===== config.mk =====
export PLATFORM = asap7
export DESIGN_NAME = glb_ld_dma_addr_gen
export DESIGN_NICKNAME = d
export VERILOG_FILES = /design/src/rtl/glb_ld_dma_addr_gen.sv
export SDC_FILE = /design/constraint.sdc
export NUM_CORES = 1
export LEC_CHECK = 0
export BUFFER_PORTS_ARGS = -buffer_cell BUFx3_ASAP7_75t_R
export CORE_MARGIN = 2.5
export CORE_UTILIZATION = 50
export CORNER = TC
export CTS_BUF_LIST = BUFx4_ASAP7_75t_R BUFx8_ASAP7_75t_R BUFx16f_ASAP7_75t_R
export DETAILED_ROUTE_END_ITERATION = 8
export PLACE_DENSITY = 0.82
export SYNTH_ARGS = -nofsm -noshare
export SYNTH_HDL_FRONTEND = slang
export SYNTH_SLANG_ARGS = --single-unit

===== constraint.sdc =====
# times in ps, capacitances in fF
create_clock -name clk -period 540 [get_ports clk]
set_clock_uncertainty 15 [all_clocks]
set_input_delay 27 -clock clk [delete_from_list [all_inputs] [get_ports clk]]
set_output_delay 27 -clock clk [all_outputs]
set_load 1 [all_outputs]

===== src/rtl/glb_ld_dma_addr_gen.sv =====
// Load-DMA read-request address generator for one GLB tile: walks a nested loop, optional burst/gap shaping.
// Optional stall-cycle counter enabled by defining GLB_LD_DMA_STALL_CNT_EN.
module glb_ld_dma_addr_gen #(
  parameter int GLB_ADDR_WIDTH      = 22,
  parameter int MAX_NUM_WORDS_WIDTH = 16,
  parameter int MAX_STRIDE_WIDTH    = 16,
  parameter int LOOP_LEVEL          = 3,
  parameter int TILE_SEL_ADDR_WIDTH = 4
) (
  input  logic                                      clk,
  input  logic                                      reset_n,
  input  logic [TILE_SEL_ADDR_WIDTH-1:0]            tile_id,
  input  logic                                      start,
  input  logic                                      hdr_valid,
  input  logic [GLB_ADDR_WIDTH-1:0]                 hdr_start_addr,
  input  logic [LOOP_LEVEL*MAX_NUM_WORDS_WIDTH-1:0] hdr_range,
  input  logic [LOOP_LEVEL*MAX_STRIDE_WIDTH-1:0]    hdr_stride,
  input  logic [MAX_NUM_WORDS_WIDTH-1:0]            hdr_num_active_words,
  input  logic [MAX_NUM_WORDS_WIDTH-1:0]            hdr_num_inactive_words,
  input  logic                                      stall,
  output logic [TILE_SEL_ADDR_WIDTH-1:0]            rdrq_src,
  output logic [1:0]                                rdrq_packet_type,
  output logic                                      rdrq_rd_en,
  output logic [GLB_ADDR_WIDTH-1:0]                 rdrq_rd_addr,
  output logic                                      busy,
  output logic                                      done,
  output logic [31:0]                               stall_cnt
);
  localparam int AW = GLB_ADDR_WIDTH;
  localparam int NW = MAX_NUM_WORDS_WIDTH;
  localparam int SW = MAX_STRIDE_WIDTH;
  localparam logic [NW-1:0] ONE_W = 1;
  localparam logic [1:0] PSEL_NONE = 2'd0;
  localparam logic [1:0] PSEL_STRM = 2'd3;

  typedef enum logic [1:0] {IDLE, ACTIVE, INACTIVE, DONE} state_t;
  state_t state_reg, state_next;

  logic [NW-1:0] hdr_rng [LOOP_LEVEL];
  logic [SW-1:0] hdr_str [LOOP_LEVEL];

  logic [AW-1:0] start_addr_reg;
  logic [NW-1:0] rng_m1_reg [LOOP_LEVEL];
  logic [AW-1:0] stride_reg [LOOP_LEVEL];
  logic [NW-1:0] itr_reg [LOOP_LEVEL];
  logic [NW-1:0] itr_next [LOOP_LEVEL];
  logic [AW-1:0] off_reg [LOOP_LEVEL];
  logic [AW-1:0] off_next [LOOP_LEVEL];
  logic [NW-1:0] active_words_reg, inactive_words_reg;
  logic [NW-1:0] burst_reg, burst_next, idle_reg, idle_next;

  logic [LOOP_LEVEL-1:0] last;
  logic [LOOP_LEVEL:0]   carry;
  logic                  accept, issue, final_req, gaps_en;
  logic [AW-1:0]         addr_cur;

  logic [TILE_SEL_ADDR_WIDTH-1:0] src_reg;
  logic [1:0]                     packet_type_reg;
  logic                           rd_en_reg, busy_reg, done_reg;
  logic [AW-1:0]                  rd_addr_reg;

  genvar gi;
  generate
    for (gi = 0; gi < LOOP_LEVEL; gi++) begin : g_lvl
      assign hdr_rng[gi] = hdr_range[gi*NW +: NW];
      assign hdr_str[gi] = hdr_stride[gi*SW +: SW];
      // rng_m1 already folds a range of 0 into a single iteration
      assign last[gi]    = (itr_reg[gi] == rng_m1_reg[gi]);
    end
  endgenerate

  always_comb begin
    carry    = '0;
    carry[0] = 1'b1;
    for (int i = 0; i < LOOP_LEVEL; i++) carry[i+1] = carry[i] & last[i];
  end

  always_comb begin
    addr_cur = start_addr_reg;
    for (int i = 0; i < LOOP_LEVEL; i++) addr_cur = addr_cur + off_reg[i];
  end

  assign accept    = start && hdr_valid && (state_reg == IDLE);
  assign issue     = (state_reg == ACTIVE) && !stall;
  assign final_req = carry[LOOP_LEVEL];
  assign gaps_en   = (active_words_reg != '0) && (inactive_words_reg != '0);

  always_comb begin
    state_next = state_reg;
    burst_next = burst_reg;
    idle_next  = idle_reg;
    for (int i = 0; i < LOOP_LEVEL; i++) begin
      itr_next[i] = itr_reg[i];
      off_next[i] = off_reg[i];
    end
    case (state_reg)
      IDLE: begin
        if (accept) begin
          state_next = ACTIVE;
          burst_next = '0;
          idle_next  = '0;
          for (int i = 0; i < LOOP_LEVEL; i++) begin
            itr_next[i] = '0;
            off_next[i] = '0;
          end
        end
      end
      ACTIVE: begin
        if (!stall) begin
          for (int i = 0; i < LOOP_LEVEL; i++) begin
            if (carry[i]) begin
              if (last[i]) begin
                itr_next[i] = '0;
                off_next[i] = '0;
              end else begin
                itr_next[i] = itr_reg[i] + ONE_W;
                off_next[i] = off_reg[i] + stride_reg[i];
              end
            end
          end
          burst_next = burst_reg + ONE_W;
          // final request wins over a gap so there is never a trailing idle period
          if (final_req) begin
            state_next = DONE;
          end else if (gaps_en && (burst_next == active_words_reg)) begin
            state_next = INACTIVE;
            burst_next = '0;
          end
        end
      end
      INACTIVE: begin
        if (!stall) begin
          if (idle_reg + ONE_W == inactive_words_reg) begin
            state_next = ACTIVE;
            idle_next  = '0;
          end else begin
            idle_next = idle_reg + ONE_W;
          end
        end
      end
      DONE:    state_next = IDLE;
      default: state_next = IDLE;
    endcase
  end

  always_ff @(posedge clk or negedge reset_n) begin
    if (!reset_n) begin
      state_reg          <= IDLE;
      start_addr_reg     <= '0;
      active_words_reg   <= '0;
      inactive_words_reg <= '0;
      burst_reg          <= '0;
      idle_reg           <= '0;
      for (int i = 0; i < LOOP_LEVEL; i++) begin
        rng_m1_reg[i] <= '0;
        stride_reg[i] <= '0;
        itr_reg[i]    <= '0;
        off_reg[i]    <= '0;
      end
    end else begin
      state_reg <= state_next;
      burst_reg <= burst_next;
      idle_reg  <= idle_next;
      for (int i = 0; i < LOOP_LEVEL; i++) begin
        itr_reg[i] <= itr_next[i];
        off_reg[i] <= off_next[i];
      end
      if (accept) begin
        start_addr_reg     <= hdr_start_addr;
        active_words_reg   <= hdr_num_active_words;
        inactive_words_reg <= hdr_num_inactive_words;
        for (int i = 0; i < LOOP_LEVEL; i++) begin
          rng_m1_reg[i] <= (hdr_rng[i] == '0) ? '0 : hdr_rng[i] - ONE_W;
          stride_reg[i] <= AW'(hdr_str[i]);
        end
      end
    end
  end

  always_ff @(posedge clk or negedge reset_n) begin
    if (!reset_n) begin
      src_reg         <= '0;
      packet_type_reg <= PSEL_NONE;
      rd_en_reg       <= 1'b0;
      rd_addr_reg     <= '0;
      busy_reg        <= 1'b0;
      done_reg        <= 1'b0;
    end else begin
      src_reg         <= tile_id;
      packet_type_reg <= issue ? PSEL_STRM : PSEL_NONE;
      rd_en_reg       <= issue;
      if (issue) rd_addr_reg <= addr_cur;
      busy_reg        <= (state_next != IDLE);
      done_reg        <= (state_reg == DONE);
    end
  end

  assign rdrq_src         = src_reg;
  assign rdrq_packet_type = packet_type_reg;
  assign rdrq_rd_en       = rd_en_reg;
  assign rdrq_rd_addr     = rd_addr_reg;
  assign busy             = busy_reg;
  assign done             = done_reg;

`ifdef GLB_LD_DMA_STALL_CNT_EN
  logic [31:0] stall_cnt_reg;

  always_ff @(posedge clk or negedge reset_n) begin
    if (!reset_n) begin
      stall_cnt_reg <= '0;
    end else if (accept) begin
      stall_cnt_reg <= '0;
    end else if (((state_reg == ACTIVE) || (state_reg == INACTIVE)) && stall
                 && (stall_cnt_reg != '1)) begin
      stall_cnt_reg <= stall_cnt_reg + 32'd1;
    end
  end

  assign stall_cnt = stall_cnt_reg;
`else
  assign stall_cnt = '0;
`endif

endmodule

==> results of run 1 <==
[metal layers]
layer,GRT usage (%),vias to the layer above
M7,0,-
M3,23.1,1918
M4,3.04,232
M5,2.22,0
M6,0,0
M2,21.9,14100
M1,-,9239
[through the flow]
step                      power (mW)  TNS (ps)
after global routing            3.22      -814
after CTS                       3.09      -445
final                           3.14      -650
after floorplan                 2.14      -197
after detailed placement        2.44      -360
after global placement          2.41      -276
[kinds of logic after synthesis]
group | synth area share (%)
compound gates | 18.1
buf+inv | 6.32
xor+xnor | 11.8
simple gates | 19.4
flops | 39.2
fa+ha+maj | 5.10
other cells | 0.0277
[synthesized netlist by cell type (all sizes together)]
| library cell | count |
|---|---|
| OA22 | 5 |
| XOR2 | 140 |
| AO32 | 18 |
| AOI221 | 2 |
| AOI21 | 21 |
| OR4 | 26 |
| AO22 | 10 |
| AND2 | 91 |
| NAND2 | 91 |
| AOI22 | 4 |
| AO21 | 222 |
| OA21 | 64 |
| INV | 229 |
| AND3 | 111 |
| OAI22 | 33 |
| MAJ | 48 |
| NAND3 | 5 |
| BUF | 133 |
| OA31 | 4 |
| OA211 | 17 |
| AO211 | 8 |
| AOI211 | 6 |
| OR2 | 81 |
| AO31 | 3 |
| DFFASRHQN | 327 |
| OR5 | 27 |
| XNOR2 | 93 |
| AND4 | 17 |
| AO221 | 7 |
| OA221 | 3 |
| OR3 | 82 |
| TIELO | 1 |
| NOR2 | 121 |
| FA | 48 |
| OA222 | 2 |
| OAI21 | 88 |
| NOR3 | 7 |
| TIEHI | 1 |
| AND5 | 9 |
[final timing paths]
check / start / to / depth (start not counted)
min reg2reg: rng_m1_reg[45]$_DFFE_PN0P_ / rng_m1_reg[45]$_DFFE_PN0P_ / 1
min in group asynchronous: reset_n / stride_reg[46]$_DFFE_PN0P_ / 6
max reg2reg: off_reg[1]$_DFFE_PN0P_ / rdrq_rd_addr[20]$_DFFE_PN0P_ / 17
min: hdr_range[45] / rng_m1_reg[13]$_DFFE_PN0P_ / 6
max: off_reg[1]$_DFFE_PN0P_ / rdrq_rd_addr[20]$_DFFE_PN0P_ / 17
max in group asynchronous: reset_n / stride_reg[29]$_DFFE_PN0P_ / 6
[power groups by stage]
stage	Sequential [mW]	Combinational, mW	Clock [mW]
after floorplan	0.860	1.28	0
after global placement	0.879	1.54	0
after detailed placement	0.882	1.56	0
after CTS	0.870	1.68	0.544
after global routing	0.878	1.78	0.565
final	0.871	1.72	0.544
[worst max-delay path: stages (launching register included)]
cell         delay (ps)
DFFASRHQNx1          64
INVx2                15
FAx1                 56
INVx1                20
FAx1                 60
OR3x1                40
INVx2                13
FAx1                 28
FAx1                 38
MAJx2                37
AO21x1               24
AO211x2              34
AOI221x1             22
OA21x2               31
OR5x1                46
AND3x1               19
XNOR2x2              28
AO21x1               19
[final cells by class]
class	count	area, um2
Timing Repair Buffer	909	71.4
Tie cell	359	15.7
Tap cell	184	5.37
Clock inverter	10	1.04
Inverter	229	10.1
Clock buffer	26	6.95
Multi-Input combinational cell	1514	172
Sequential cell	327	124
Fill cell	2726	216
[what timing repair did]
| action | CTS | global route |
|---|---|---|
| setup buffers | 9 | 15 |
| hold endpoints to repair | 285 | 11 |
| hold buffers | 590 | 7 |
| pin swaps | 9 | 12 |
| endpoints found under the setup margin | 12 | 22 |
| gates cloned | 0 | 0 |
==> results.toml, run 1 <==
[run_status]
outcome = "complete, but fails checks"
violations = "setup timing"

[floorplan]
die_h_um = 30.1
die_area_um2 = 908
io_pins = 222
die_w_um = 30.1
coreArea_um2 = 622
start_util_pct = 50.7
core.rowCount = 92

[job]
max_cap_viol_count = 0

[setup_path]
critPathKind = "reg2reg"
required_ps = 597
cp-end-kind = "flip-flop"
r2r_slack_ps = -92
worst-path-max-fanout = 3
worstSetupStartpointType = "flip-flop"
cp.arrival_ps = 689

[layout]
nNetsFinal = 3567
utilization_pct = 65.3
final_common_cell = "BUFx2"
final_layout_size_suffix_gt1_share_pct = 44.9
final_area_um2 = 406
final_cell_count_no_fill = 3558
diodes = 0
layout_common_cells = "BUFx2, DFFASRHQNx1, TIEHIx1, BUFx3, INVx1"
largest_register_ffs = 66
area_growth_pct = 28.7

[pwr]
pwr-share-comb_pct = 54.9
netSwitchingPower_mw = 1.14
p_per_area_mw_per_mm2 = 7710
p_seq_share_pct = 27.8
clockPowerShare_pct = 17.4
ir_drop_mv = 5.24
p_sw_share_pct = 36.4
p_leak_nw = 310
internal_power_mw = 1.99

[cts]
cts_sinks = 327
htreeDepth = 1
cts_tree = "built"
cts_root_buffer = "BUFx8"
clock_latency_ps = 93
clock_tree.buffer_depth = 3
cts_buffers = 20
path_clk_slew_ps = 17

[routing]
m2Wirelength_um = 2500
drtPass1Iterations = 4
ant_nets = 0
wl_um = 8060
drc = 0
post_drt_wl_per_cell_um = 2.26
viasPerCell = 7.15
drt_iter0_drc = 510
vias = 25400
wl_m4_um = 1060
top_layer = "M5"
route.m3.wl_um = 4190

[synthesis]
syn-instance-count = 2205
syn_avg_cell_area_um2 = 0.143
yosysTopAreaCell = "DFFASRHQNx1"
synth_area_leaders = "DFFASRHQNx1, XOR2x2, AO21x1, XNOR2x2, NOR2x1"
mappedNetlistArea_um2 = 316
ys_seq_area_share_pct = 39.2
yosysWarnings = 1
yosysTopAreaCellShare_pct = 39.2
yosys_register_bits = 327
ys_types = 47

[grt]
grtUsageTotal_pct = 10.4
grt_pass1_wl_um = 12400
grt-ovfl-total = 0
grt_max_degree = 117
grt_pass1_vias = 23700

[timing]
whs_ps = 3.56
hold_violations = 0
worst_pin_slew_ps = 281
layout_setup_ws_ps = -91.9
final_max_slew_viol_count = 0
maxSlewHeadroom_pct = 12.3
finalSetupViolCount = 13
min_period_ps = 632
period_share_pct = 117
fmax_mhz = 1580
rsz0062_at_grt = "true"

[min_path]
hp-class = "in2reg"

[placed_design]
dp_slack_ps = -79.2
dp_hpwl_um = 5430
placed_cells = 2903
dpl_cell_area_um2 = 353
gp_congestion = 0.607
io_buffers = 189
(Power assumes the default switching activity.)
==> run 2: changes to the inputs <==
--- a/config.mk
+++ b/config.mk
@@ -11,7 +11,7 @@
 export CORNER = TC
 export CTS_BUF_LIST = BUFx4_ASAP7_75t_R BUFx8_ASAP7_75t_R BUFx16f_ASAP7_75t_R
 export DETAILED_ROUTE_END_ITERATION = 8
-export PLACE_DENSITY = 0.82
+export PLACE_DENSITY = 0.8
 export SYNTH_ARGS = -nofsm -noshare
 export SYNTH_HDL_FRONTEND = slang
 export SYNTH_SLANG_ARGS = --single-unit
==> constraint.sdc (replaced) <==
# times in ps, capacitances in fF
create_clock -name clk -period 600 [get_ports clk]
set_clock_uncertainty 15 [all_clocks]
set_input_delay 30 -clock clk [delete_from_list [all_inputs] [get_ports clk]]
set_output_delay 30 -clock clk [all_outputs]
set_load 1 [all_outputs]
==> run 2 against run 1 <==
  * The run still ends with setup timing unresolved
  * First-iteration DRC count grew 0.78%
  * Core utilization shrank 0.89 points
  * Clock-buffer cell count is the same
  * Critical path depth unchanged
  * Wire length fell by 0.69%
  * Global-route usage decreased by 0.10 points
  * Sequential power decreased by 8.5%
  * Fmax is 1.3% higher
  * Register-to-register slack improved by 68 ps
  * Final area shrank 1.4%
  * Combinational power down 15%
==> results.toml, run 2 (synthesized netlist as in run 1, its figures left out) <==
[layout]
layout_common_cells = "BUFx2, DFFASRHQNx1, TIEHIx1, BUFx3, INVx1"
largest_register_ffs = 66
final_common_cell = "BUFx2"
diodes = 0
final_area_um2 = 401
area_growth_pct = 26.9
final_layout_size_suffix_gt1_share_pct = 43.8
nNetsFinal = 3507

[timing]
layout_setup_ws_ps = -23.7
period_share_pct = 104
maxSlewHeadroom_pct = 16.8
worst_pin_slew_ps = 266
fmax_mhz = 1600
setup_tns_ps = -43.4
whs_ps = 5.82
rsz0062_at_grt = "true"
hold_violations = 0
finalSetupViolCount = 3
final_max_slew_viol_count = 0
min_period_ps = 624

[routing]
viasPerCell = 7.18
drt_iter0_drc = 514
post_drt_wl_per_cell_um = 2.29
ant_nets = 0
drtPass1Iterations = 4
wl_um = 8000
vias = 25100
drc = 0

[setup_path]
worstSetupStartpointType = "flip-flop"
timing.rr.start = "off_reg[23]$_DFFE_PN0P_"
endpoint = "rdrq_rd_addr[20]$_DFFE_PN0P_"
required_ps = 659
timing.rr.end = "rdrq_rd_addr[20]$_DFFE_PN0P_"
worst-path-max-fanout = 3
reg2reg_depth = 17
cp-startpoint = "off_reg[23]$_DFFE_PN0P_"
cp.arrival_ps = 683
r2r_slack_ps = -24
cp-end-kind = "flip-flop"
critPathKind = "reg2reg"

[cts]
cts_buffers = 20
cts_sinks = 327
cts_tree = "built"
path_clk_slew_ps = 18
cts_root_buffer = "BUFx8"
clock_tree.buffer_depth = 3
htreeDepth = 1
clock_latency_ps = 94

[floorplan]
die_area_um2 = 908
die_w_um = 30.1
start_util_pct = 50.7
io_pins = 222
coreArea_um2 = 622
die_h_um = 30.1
core.rowCount = 92

[grt]
grt_pass1_vias = 23400
grtUsageTotal_pct = 10.3
grt_max_degree = 100
grt-ovfl-total = 0
grt_pass1_wl_um = 12300

[placed_design]
dpl_cell_area_um2 = 349
dp_hpwl_um = 5460
io_buffers = 189
gp_congestion = 0.597

[min_path]
hp-class = "in2reg"

[pwr]
p_per_area_mw_per_mm2 = 6870
ir_drop_mv = 4.97
p_leak_nw = 301

[run_status]
outcome = "complete, but fails checks"
violations = "setup timing"

[job]
max_cap_viol_count = 0
run 2: cell types whose count changed in the layout (fill, tap and decap cells not counted):
cell / delta
BUFx3: -53
BUFx2: -6
INVx1: +3
INVx2: -3
INVx3: +3
BUFx6f: -2
INVx4: -2
BUFx10: +1
CKINVDCx5p33: -1
INVx5: +1
INVx6: -1
NOR2x1: +1
NOR2x2: -1
run 2: report_power, final:
part | total (mW) | internal (mW) | switching [mW] | leakage [nW]
registers | 0.797 | 0.666 | 0.131 | 56.7
clock network | 0.485 | 0.248 | 0.236 | 11.6
logic | 1.47 | 0.830 | 0.641 | 233
run 2: routing by layer:
| layer | GRT usage, % | wire, um | vias to the layer above |
|---|---|---|---|
| M1 | - | - | 9117 |
| M2 | 22.3 | 2510 | 13800 |
| M3 | 22.4 | 4130 | 1963 |
| M4 | 2.96 | 1060 | 203 |
| M5 | 2.20 | 300 | 0 |
| M6 | 0 | 0 | 0 |
| M7 | 0 | 0 | - |
run 2: worst min path at each step:
| stage | endpoint | slack, ps | cells past startpoint | startpoint |
|---|---|---|---|---|
| after global placement | rdrq_src[0]$_DFF_PN0_ | 19 | 1 | tile_id[0] |
| after global routing | active_words_reg[5]$_DFFE_PN0P_ | 3 | 6 | hdr_num_active_words[5] |
| after floorplan | active_words_reg[0]$_DFFE_PN0P_ | -6 | 0 | reset_n |
| final | rng_m1_reg[29]$_DFFE_PN0P_ | 6 | 7 | hdr_range[29] |
| after detailed placement | rdrq_src[2]$_DFF_PN0_ | 19 | 1 | tile_id[2] |
| after CTS | stride_reg[15]$_DFFE_PN0P_ | -9 | 5 | hdr_stride[47] |
run 2: through the flow:
| step | setup WS (ps) | utilization (%) | instances | power, mW |
|---|---|---|---|---|
| after floorplan | -6.94 | - | 2562 | 1.93 |
| after global placement | -11.9 | 56.1 | 2859 | 2.13 |
| after detailed placement | -21.9 | 56.1 | 2859 | 2.15 |
| after CTS | -15.0 | 64.2 | 3480 | 2.72 |
| after global routing | -39.8 | 64.4 | 3498 | 2.84 |
| final | -23.7 | 64.4 | 3498 | 2.75 |
run 2: worst max-delay path, stage by stage, from the launching register on:
cell and delay [ps]:
DFFASRHQNx1 65, INVx2 14, FAx1 53, INVx1 18, FAx1 52, OR3x1 39, INVx2 14, FAx1 29
FAx1 39, MAJx2 38, AO21x1 26, AO211x2 36, AOI221x1 22, OA21x2 31, OR5x1 44, AND3x1 20
XNOR2x2 28, AO21x1 18
run 2: layout make-up:
type / instances / area, um2
clock buffer: 26 / 6.95
tap: 184 / 5.37
inverter: 229 / 10.1
clock inverter: 10 / 0.744
multi-input combinational: 1514 / 172
fill: 2761 / 221
sequential: 327 / 124
timing repair buffer: 849 / 66.2
tie: 359 / 15.7
run 2: timing repair:
item                                    4_1_cts  5_1_grt
hold buffers                                581       10
endpoints found under the setup margin        4        5
setup buffers                                 4        8
hold endpoints to repair                    268       12
pin swaps                                     3       10
==> run 3: changes to the inputs <==
==> constraint.sdc (replaced) <==
# times in ps, capacitances in fF
create_clock -name clk -period 580 [get_ports clk]
set_clock_uncertainty 15 [all_clocks]
set_input_delay 29 -clock clk [delete_from_list [all_inputs] [get_ports clk]]
set_output_delay 29 -clock clk [all_outputs]
set_load 1 [all_outputs]
==> run 3 against run 2 <==
  * The flow still finishes with violations (setup timing)
  * Global-route usage fell by 0.14 points
  * Largest power group unchanged
  * Worst setup slack got worse by 9.0 ps
  * Highest routed layer unchanged
  * Clock power rose by 3%
  * Die area did not move
==> results.toml, run 3 (synthesized netlist as in run 1, its figures left out) <==
[timing]
layout_setup_ws_ps = -32.7
final_max_slew_viol_count = 0
period_share_pct = 106
setup_tns_ps = -131
fmax_mhz = 1630
rsz0062_at_grt = "true"
hold_violations = 0
maxSlewHeadroom_pct = 25.7
whs_ps = 5.46
worst_pin_slew_ps = 238
min_period_ps = 613
finalSetupViolCount = 8

[routing]
drt_iter0_drc = 724
viasPerCell = 7.13
wl_um = 7920
drc = 0
ant_nets = 0
drtPass1Iterations = 4
post_drt_wl_per_cell_um = 2.25
vias = 25100

[setup_path]
required_ps = 641
cp-end-kind = "flip-flop"
r2r_slack_ps = -33
critPathKind = "reg2reg"
worstSetupStartpointType = "flip-flop"
worst-path-max-fanout = 3
cp.arrival_ps = 674

[floorplan]
io_pins = 222
core.rowCount = 92
die_h_um = 30.1
die_area_um2 = 908
die_w_um = 30.1
start_util_pct = 50.7
coreArea_um2 = 622

[layout]
area_growth_pct = 27.5
final_layout_size_suffix_gt1_share_pct = 44.1
final_cell_count_no_fill = 3516
nNetsFinal = 3525
utilization_pct = 64.7
diodes = 0
final_common_cell = "BUFx2"
layout_common_cells = "BUFx2, DFFASRHQNx1, TIEHIx1, BUFx3, INVx1"
largest_register_ffs = 66

[cts]
cts_root_buffer = "BUFx8"
clock_latency_ps = 95
htreeDepth = 1
path_clk_slew_ps = 17
cts_buffers = 20
clock_tree.buffer_depth = 3
cts_tree = "built"
cts_sinks = 327

[job]
max_cap_viol_count = 0

[pwr]
p_leak_nw = 304
p_per_area_mw_per_mm2 = 7030
ir_drop_mv = 5.66
p_total_mw = 2.83

[run_status]
outcome = "complete, but fails checks"
violations = "setup timing"

[placed_design]
gp_congestion = 0.600
placed_cells = 2868
io_buffers = 189
dp_hpwl_um = 5440

[grt]
grt_pass1_wl_um = 12200
grt_pass1_vias = 23700
grt_max_degree = 106
grt-ovfl-total = 0
grtUsageTotal_pct = 10.2

[min_path]
hp-class = "in2reg"
-- run 3: cell types whose count changed in the layout (fill, tap and decap cells not counted), moves of 2 or more --
| cell | delta |
|---|---|
| BUFx2 | +13 |
| BUFx4 | -2 |
| INVx4 | -2 |
| BUFx3 | +3 |
| INVx3 | -3 |
| BUFx6f | +3 |
| INVx2 | +2 |
-- run 3: worst paths after layout --
kind                                             from                           end  cells after the start
setup reg to reg               off_reg[1]$_DFFE_PN0P_  rdrq_rd_addr[20]$_DFFE_PN0P_                     17
hold reg to reg            rng_m1_reg[13]$_DFFE_PN0P_    rng_m1_reg[13]$_DFFE_PN0P_                      1
hold / removal                             tile_id[0]         rdrq_src[0]$_DFF_PN0_                      6
setup / recovery               off_reg[1]$_DFFE_PN0P_  rdrq_rd_addr[20]$_DFFE_PN0P_                     17
max in group asynchronous                     reset_n    rng_m1_reg[41]$_DFFE_PN0P_                      7
min in group asynchronous                     reset_n    stride_reg[29]$_DFFE_PN0P_                      6
-- run 3: area by class of cell --
type                       count  area [um2]
fill                        2738         220
multi-input combinational   1514         172
sequential                   327         124
timing repair buffer         867        67.7
tie                          359        15.7
inverter                     229        10.0
clock buffer                  24        6.60
tap                          184        5.37
clock inverter                12        1.47
-- run 3: report_power, final --
part,internal (mW),leakage [nW],switching [mW],total [mW]
registers,0.689,56.7,0.134,0.822
logic,0.851,236,0.657,1.51
clock network,0.249,11.5,0.250,0.499
-- run 3: timing repair --
action,CTS,global route
hold endpoints to repair,283,25
setup buffers,6,2
pin swaps,15,4
hold buffers,583,21
endpoints found under the setup margin,7,8
-- run 3: critical path, stage by stage (launching register included) --
cell	delay (ps)
DFFASRHQNx1	65
INVx2	15
FAx1	54
INVx1	17
FAx1	52
OR3x1	38
INVx2	12
FAx1	30
FAx1	37
MAJx2	36
AO21x1	25
AO211x2	35
AOI221x1	22
OA21x2	30
OR5x1	45
AND3x1	19
XNOR2x2	28
AO21x1	18
-- run 3: metrics by stage --
stage | setup WS [ps] | cell area (um2)
6_report | -32.7 | 403
5_1_grt | -55.5 | 403
4_1_cts | -31.2 | 401
3_5_place_dp | -35.2 | 350
3_3_place_gp | -29.1 | 350
2_1_floorplan | -23.7 | 332
-- run 3: per-layer routing --
metal  vias to the layer above  wire, um  global-route usage [%]
M7                           -         0                       0
M6                           0         0                       0
M5                           0       296                    2.05
M4                         228      1010                    2.88
M3                        1799      4130                    22.4
M2                       13900      2490                    21.8
M1                        9152         -                       -
